File: src/rtl/passthrough_responder_pkg.sv
// Shared types for the passthrough responder.
// FSM encoding and latency counter width.
package passthrough_responder_pkg;

  localparam int LAT_W = 4;

  typedef enum logic [1:0] {
    ST_IDLE = 2'd0,
    ST_BUSY = 2'd1,
    ST_RESP = 2'd2
  } state_e;

endpackage

File: src/rtl/passthrough_responder_mem.sv
// Word storage for the passthrough responder.
// Bit-masked write port, combinational read.
module passthrough_responder_mem
  import passthrough_responder_pkg::*;
#(
  parameter int DATA_WIDTH = 32,
  parameter int DEPTH      = 16,
  parameter int IDX_W      = 4
) (
  input  logic                  clk,
  input  logic                  rst_n,
  input  logic                  we,
  input  logic [IDX_W-1:0]      waddr,
  input  logic [DATA_WIDTH-1:0] wdata,
  input  logic [DATA_WIDTH-1:0] wbiten,
  input  logic [IDX_W-1:0]      raddr,
  output logic [DATA_WIDTH-1:0] rdata
);

  logic [DATA_WIDTH-1:0] mem_q [DEPTH];
  logic [DATA_WIDTH-1:0] mem_d [DEPTH];

  // Merge masked write data into the addressed word
  always_comb begin
    mem_d = mem_q;
    if (we) begin
      mem_d[waddr] = (mem_q[waddr] & ~wbiten)
                   | (wdata & wbiten);
    end
  end

  // Storage array, cleared by reset
  always_ff @(posedge clk or negedge rst_n) begin
    if (!rst_n) begin
      for (int i = 0; i < DEPTH; i++) begin
        mem_q[i] <= '0;
      end
    end else begin
      mem_q <= mem_d;
    end
  end

  assign rdata = mem_q[raddr];

endmodule

File: src/rtl/passthrough_responder.sv
// CPU-interface responder with stall and latency shaping.
// One transaction outstanding; storage in a sub-module.
module passthrough_responder
  import passthrough_responder_pkg::*;
#(
  parameter int DATA_WIDTH       = 32,
  parameter int ADDR_WIDTH       = 32,
  parameter int DEPTH            = 16,
  parameter int RD_LATENCY       = 1,
  parameter int WR_LATENCY       = 1,
  parameter int REQ_STALL_CYCLES = 0
) (
  input  logic                  clk,
  input  logic                  rst_n,
  input  logic                  s_cpuif_req,
  input  logic                  s_cpuif_req_is_wr,
  input  logic [ADDR_WIDTH-1:0] s_cpuif_addr,
  input  logic [DATA_WIDTH-1:0] s_cpuif_wr_data,
  input  logic [DATA_WIDTH-1:0] s_cpuif_wr_biten,
  output logic                  s_cpuif_req_stall_wr,
  output logic                  s_cpuif_req_stall_rd,
  output logic                  s_cpuif_rd_ack,
  output logic                  s_cpuif_rd_err,
  output logic [DATA_WIDTH-1:0] s_cpuif_rd_data,
  output logic                  s_cpuif_wr_ack,
  output logic                  s_cpuif_wr_err
);

  localparam int OFFW  = $clog2(DATA_WIDTH / 8);
  localparam int IDX_W = (DEPTH > 1) ? $clog2(DEPTH) : 1;

  localparam logic [ADDR_WIDTH-1:0] OFF_MASK =
    ADDR_WIDTH'((64'd1 << OFFW) - 64'd1);
  localparam logic [ADDR_WIDTH-1:0] DEPTH_A =
    ADDR_WIDTH'(DEPTH);
  localparam logic [LAT_W-1:0] STALL_N =
    LAT_W'(REQ_STALL_CYCLES);
  localparam logic [LAT_W-1:0] RD_LAT_M1 =
    LAT_W'(RD_LATENCY - 1);
  localparam logic [LAT_W-1:0] WR_LAT_M1 =
    LAT_W'(WR_LATENCY - 1);

  state_e                  state_q, state_d;
  logic [LAT_W-1:0]        stall_q, stall_d;
  logic [LAT_W-1:0]        lat_q, lat_d;
  logic                    is_wr_q, is_wr_d;
  logic                    err_q, err_d;
  logic [ADDR_WIDTH-1:0]   addr_q, addr_d;
  logic [DATA_WIDTH-1:0]   rd_word_q, rd_word_d;

  logic [ADDR_WIDTH-1:0]   word_idx;
  logic [IDX_W-1:0]        mem_idx;
  logic                    addr_err;
  logic                    accept;
  logic                    mem_we;
  logic [DATA_WIDTH-1:0]   mem_rdata;
  logic                    addr_q_unused;

  assign word_idx = s_cpuif_addr >> OFFW;
  assign mem_idx  = word_idx[IDX_W-1:0];
  assign addr_err = (|(s_cpuif_addr & OFF_MASK))
                  || (word_idx >= DEPTH_A);

  assign accept = (state_q == ST_IDLE)
               && s_cpuif_req
               && (stall_q == STALL_N);

  assign mem_we = accept && s_cpuif_req_is_wr
               && !addr_err;

  // Captured address kept only for debug visibility
  assign addr_q_unused = ^addr_q;

  passthrough_responder_mem #(
    .DATA_WIDTH (DATA_WIDTH),
    .DEPTH      (DEPTH),
    .IDX_W      (IDX_W)
  ) u_mem (
    .clk    (clk),
    .rst_n  (rst_n),
    .we     (mem_we),
    .waddr  (mem_idx),
    .wdata  (s_cpuif_wr_data),
    .wbiten (s_cpuif_wr_biten),
    .raddr  (mem_idx),
    .rdata  (mem_rdata)
  );

  // Stall is combinational from state, stall count and request
  always_comb begin
    s_cpuif_req_stall_wr = (state_q != ST_IDLE)
      || (s_cpuif_req && s_cpuif_req_is_wr
          && (stall_q < STALL_N));
    s_cpuif_req_stall_rd = (state_q != ST_IDLE)
      || (s_cpuif_req && !s_cpuif_req_is_wr
          && (stall_q < STALL_N));
  end

  // Completion outputs are only driven in RESP
  always_comb begin
    s_cpuif_rd_ack  = (state_q == ST_RESP) && !is_wr_q;
    s_cpuif_wr_ack  = (state_q == ST_RESP) && is_wr_q;
    s_cpuif_rd_err  = s_cpuif_rd_ack && err_q;
    s_cpuif_wr_err  = s_cpuif_wr_ack && err_q;
    s_cpuif_rd_data = s_cpuif_rd_ack ? rd_word_q : '0;
  end

  // Next-state: stall counting, accept capture, latency countdown
  always_comb begin
    state_d   = state_q;
    stall_d   = stall_q;
    lat_d     = lat_q;
    is_wr_d   = is_wr_q;
    err_d     = err_q;
    addr_d    = addr_q;
    rd_word_d = rd_word_q;
    unique case (state_q)
      ST_IDLE: begin
        if (accept) begin
          state_d   = ST_BUSY;
          stall_d   = '0;
          is_wr_d   = s_cpuif_req_is_wr;
          err_d     = addr_err;
          addr_d    = s_cpuif_addr;
          lat_d     = s_cpuif_req_is_wr ? WR_LAT_M1
                                        : RD_LAT_M1;
          rd_word_d = (s_cpuif_req_is_wr || addr_err)
                    ? '0 : mem_rdata;
        end else if (s_cpuif_req) begin
          stall_d = stall_q + 1'b1;
        end else begin
          stall_d = '0;
        end
      end
      ST_BUSY: begin
        stall_d = '0;
        if (lat_q == '0) begin
          state_d = ST_RESP;
        end else begin
          lat_d = lat_q - 1'b1;
        end
      end
      ST_RESP: begin
        stall_d = '0;
        state_d = ST_IDLE;
      end
      default: begin
        stall_d = '0;
        state_d = ST_IDLE;
      end
    endcase
  end

  // Control and captured-transaction registers
  always_ff @(posedge clk or negedge rst_n) begin
    if (!rst_n) begin
      state_q   <= ST_IDLE;
      stall_q   <= '0;
      lat_q     <= '0;
      is_wr_q   <= 1'b0;
      err_q     <= 1'b0;
      addr_q    <= '0;
      rd_word_q <= '0;
    end else begin
      state_q   <= state_d;
      stall_q   <= stall_d;
      lat_q     <= lat_d;
      is_wr_q   <= is_wr_d;
      err_q     <= err_d;
      addr_q    <= addr_d;
      rd_word_q <= rd_word_d;
    end
  end

endmodule

File: config.mk
export PLATFORM = ihp-sg13g2
export DESIGN_NAME = passthrough_responder
export DESIGN_NICKNAME = d
export VERILOG_FILES = /design/src/rtl/passthrough_responder_pkg.sv /design/src/rtl/passthrough_responder_mem.sv /design/src/rtl/passthrough_responder.sv
export SDC_FILE = /design/constraint.sdc
export NUM_CORES = 1
export LEC_CHECK = 0
export BUFFER_PORTS_ARGS = -buffer_cell sg13g2_buf_1
export CAP_MARGIN = 15
export CORE_MARGIN = 24
export CORE_UTILIZATION = 55
export CTS_CLUSTER_DIAMETER = 200
export DETAILED_ROUTE_END_ITERATION = 8
export HOLD_SLACK_MARGIN = 0.05
export PLACE_DENSITY = 0.75
export REMOVE_ABC_BUFFERS = 1
export SYNTH_ARGS = -nofsm -noshare
export SYNTH_HDL_FRONTEND = slang
export SYNTH_SLANG_ARGS = --single-unit
File: constraint.sdc
create_clock -name clk -period 2.5 [get_ports clk]
set_input_delay 0 -clock clk [delete_from_list [all_inputs] [get_ports clk]]
set_output_delay 0 -clock clk [all_outputs]
set_load 0.01 [all_outputs]
==> impl_results.md <==
* Status: complete, but fails checks
* Failing checks: fanout limit
* Leak at 2740 nW
* Max Cap Violations at 0
* Commonest non-fill, non-tap cells in the layout: 556 x dfrbpq_1, 450 x buf_1, 408 x mux2_1
* RePlAce Congestion at 0.564
* Min-delay src: s_cpuif_wr_data[0]
* First-pass GRT wire length at 154,000 um
* Fmax at 0.480 GHz
* DP HPWL at 75,100 um
* Post-cts gate resize count at 0
* Non-Filler Instances at 2,626
* Post-route minimum period at 2.08 ns
* Core area at 92,300 sq um
* WP buf/inv at 2
* Synth unique cells at 30
* Post-synthesis mux area share at 21.6%
* Worst-Skew Late Latency at 0.32 ns
* Share of layout cells above drive strength 1 at 6.82%
* Synth Register Bits at 556
* Worst rel slew slack at 71.8%
* Reg clk slew, reported paths at 0.02 ns
* WL Metal2 at 52,100 um
* Pwr per Cell Area at 386 nW/um^2
* Routed WL per cell at 38.6 um
* Area Growth Syn to Fin at 6.99%
* Largest delay share family, worst path: simple AND/OR/NAND/NOR gates
* Gate Count Post-Synth at 2,264
* Largest net degree at the start of global routing at 17
* Avg Synthesized Cell Area at 22.7 sq um
* Main combinational cell family by area after synthesis: multiplexers
* Worst path cell trace: nor3_2 > nand4_1 > nor3_2 > nand4_1 > buf_2 > buf_1 > mux2_1
* IO Port Bufs at 137
* Cell accounting for the most synthesized area: dfrbpq_1
* Period utilisation layout at 83.2%
* Starting Density at 55.7%
* Xor/xnor share of the synthesized area at 0.0847%
* Total gr overflow at 0
* Final WS setup at 0.419 ns
* Crit path max-delay cell type: nand4_1
* Antenna Cells at 0
* Maximum VDD drop at 6.47 mV
* Hold Violations, Final at 0
* Clock Skew at 0.00722 ns
* Die X at 354 um
* Worst slew pin tran at 0.707 ns
* Postcts setup bufs at 0
* ANT nets after route at 0
* Setup violators final at 0
* Initial antenna violation count at 0
* Startpoint types: flop
* Clk buf depth at 3
* Crit path arrival time at 2.28 ns
* CTS tree: built
* N_taps at 0
* Layout Nets at 2,717
* Critical Path RT at 2.70 ns
* Placed Cells at 2,525
* GRT Total Usage at 10.3%
* Drt pass-1 iters at 5
* Metal4 wire length at 3130 um
* DR vias at 18.9k
* Drt drc at 0
* Synth warnings at 1
* Pre-CTS WS at 0.366 ns
* Routed wl Metal3 at 46,200 um
* Clk sinks at 556
* Sequential share of the synthesized area at 53.0%
* Unrepaired setup endpoints after global routing: false
* Synth top area share at 53.0%
* Syn Std Cell Area at 51,400 sq um
* Final core occ at 59.6%
* CP peak stage delay at 0.33 ns
* Worst-path fanout max at 8
* I/O pins at 138
* WHS at 0.142 ns
* Clock root cell: buf_16
* Worst r2r src: stall_q[1]
* Compound-cell area share of the yosys netlist at 7.20%
* CTS buffer count at 87
* Post-cts hold buffer count at 3
* H-tree depth at 4
* First DRT Iteration DRCs at 1,018
* Die area at 125,000 sq um
* Max Used Layer: Metal5
* Crit. Startpoint: stall_q[1]
* Std cell rows at 80
* Simple-Gate Fraction of Synth Area at 8.88%
* Commonest non-fill, non-tap cell in the layout: dfrbpq_1
* Max-fanout violation count at 1
* Worst Hold Class: input port to flop
* Vias per cell at 7.20
* Max Slew Vio Count at 0
* Top cells by area, synth: dfrbpq_1 53%, mux2_1 14%, mux4_1 6.9%, a21oi_1 5.6%, nor2_1 4.3%
* DRT Wirelength at 101,000 um
* Overall Power at 21.2 mW
* WS Path Type: flop to flop
* Die H at 354 um
* CP Capture Type: flop
* Vias in the first global route at 20.2k
## path summary, 6_finish.rpt
| path | end | slack, ns | depth (start not counted) |
|---|---|---|---|
| hold reg to reg | rd_word_q[5] | 0.28 | 2 |
| min in group asynchronous | u_mem.mem_q[235] | 0.19 | 2 |
| hold / removal | u_mem.mem_q[224] | 0.14 | 4 |
| max in group asynchronous | u_mem.mem_q[340] | 1.39 | 5 |
| setup / recovery | u_mem.mem_q[386] | 0.42 | 7 |
| setup reg to reg | u_mem.mem_q[386] | 0.42 | 7 |
## cells in the mapped netlist (all sizes together)
library cell / n
dfrbpq: 556
nand2: 39
nor2b: 71
xor2: 2
a21o: 33
mux4: 93
nor3: 7
and2: 73
xnor2: 1
nor4: 18
buf: 247
mux2: 416
nor2: 306
inv: 7
a221oi: 3
a21oi: 315
and3: 9
nand2b: 8
nand3: 12
nand4: 6
o21ai: 42
## cell families after synthesis
| logic type | after synthesis |
|---|---|
| xor gates and xnor gates | 3 |
| muxes | 509 |
| buffers and inverters | 254 |
| and+or+nand+nor | 549 |
| DFF | 556 |
| AOI/OAI and AO/OA | 393 |
## registers in the layout (all words and copies together), names as in the netlist
register,count
err_q,1
lat_q,4
state_q,2
rd_word_q,32
is_wr_q,1
u_mem.mem_q,512
stall_q,4
## worst min-delay path, delay by kind of cell
kind	cells	cell delay, ns
AO/OA/AOI/OAI	2	0.23
AND/OR/NAND/NOR	1	0.12
buffers and inverters	1	0.05
## power breakdown
part / total [mW] / internal [mW] / switching [mW]
combinational: 0.821 / 0.348 / 0.472
clock: 8.37 / 5.63 / 2.74
sequential: 12.1 / 12.1 / 0.00455
total: 21.2 / 18.0 / 3.21
## per-stage QoR
step / TNS, ns / cell area, sq um
3_5_place_dp: 0 / 50500
3_3_place_gp: 0 / 50500
2_1_floorplan: -669.65 / 46700
4_1_cts: 0 / 55000
5_1_grt: 0 / 55000
6_report: 0 / 55000
## metal layers
metal	vias to the layer above	GRT usage [%]
Metal5	-	0
Metal4	4	0.217
Metal3	475	17.1
Metal2	9253	24.9
Metal1	9165	-
## layout make-up
type                       instances  area [sq um]
fill                            4370         37300
sequential                       556         27200
timing repair buffer             511          3900
clock buffer                      97          4400
multi-input combinational       1454         19400
clock inverter                     1          10.9
inverter                           7          39.9
(Power assumes the default switching activity.)
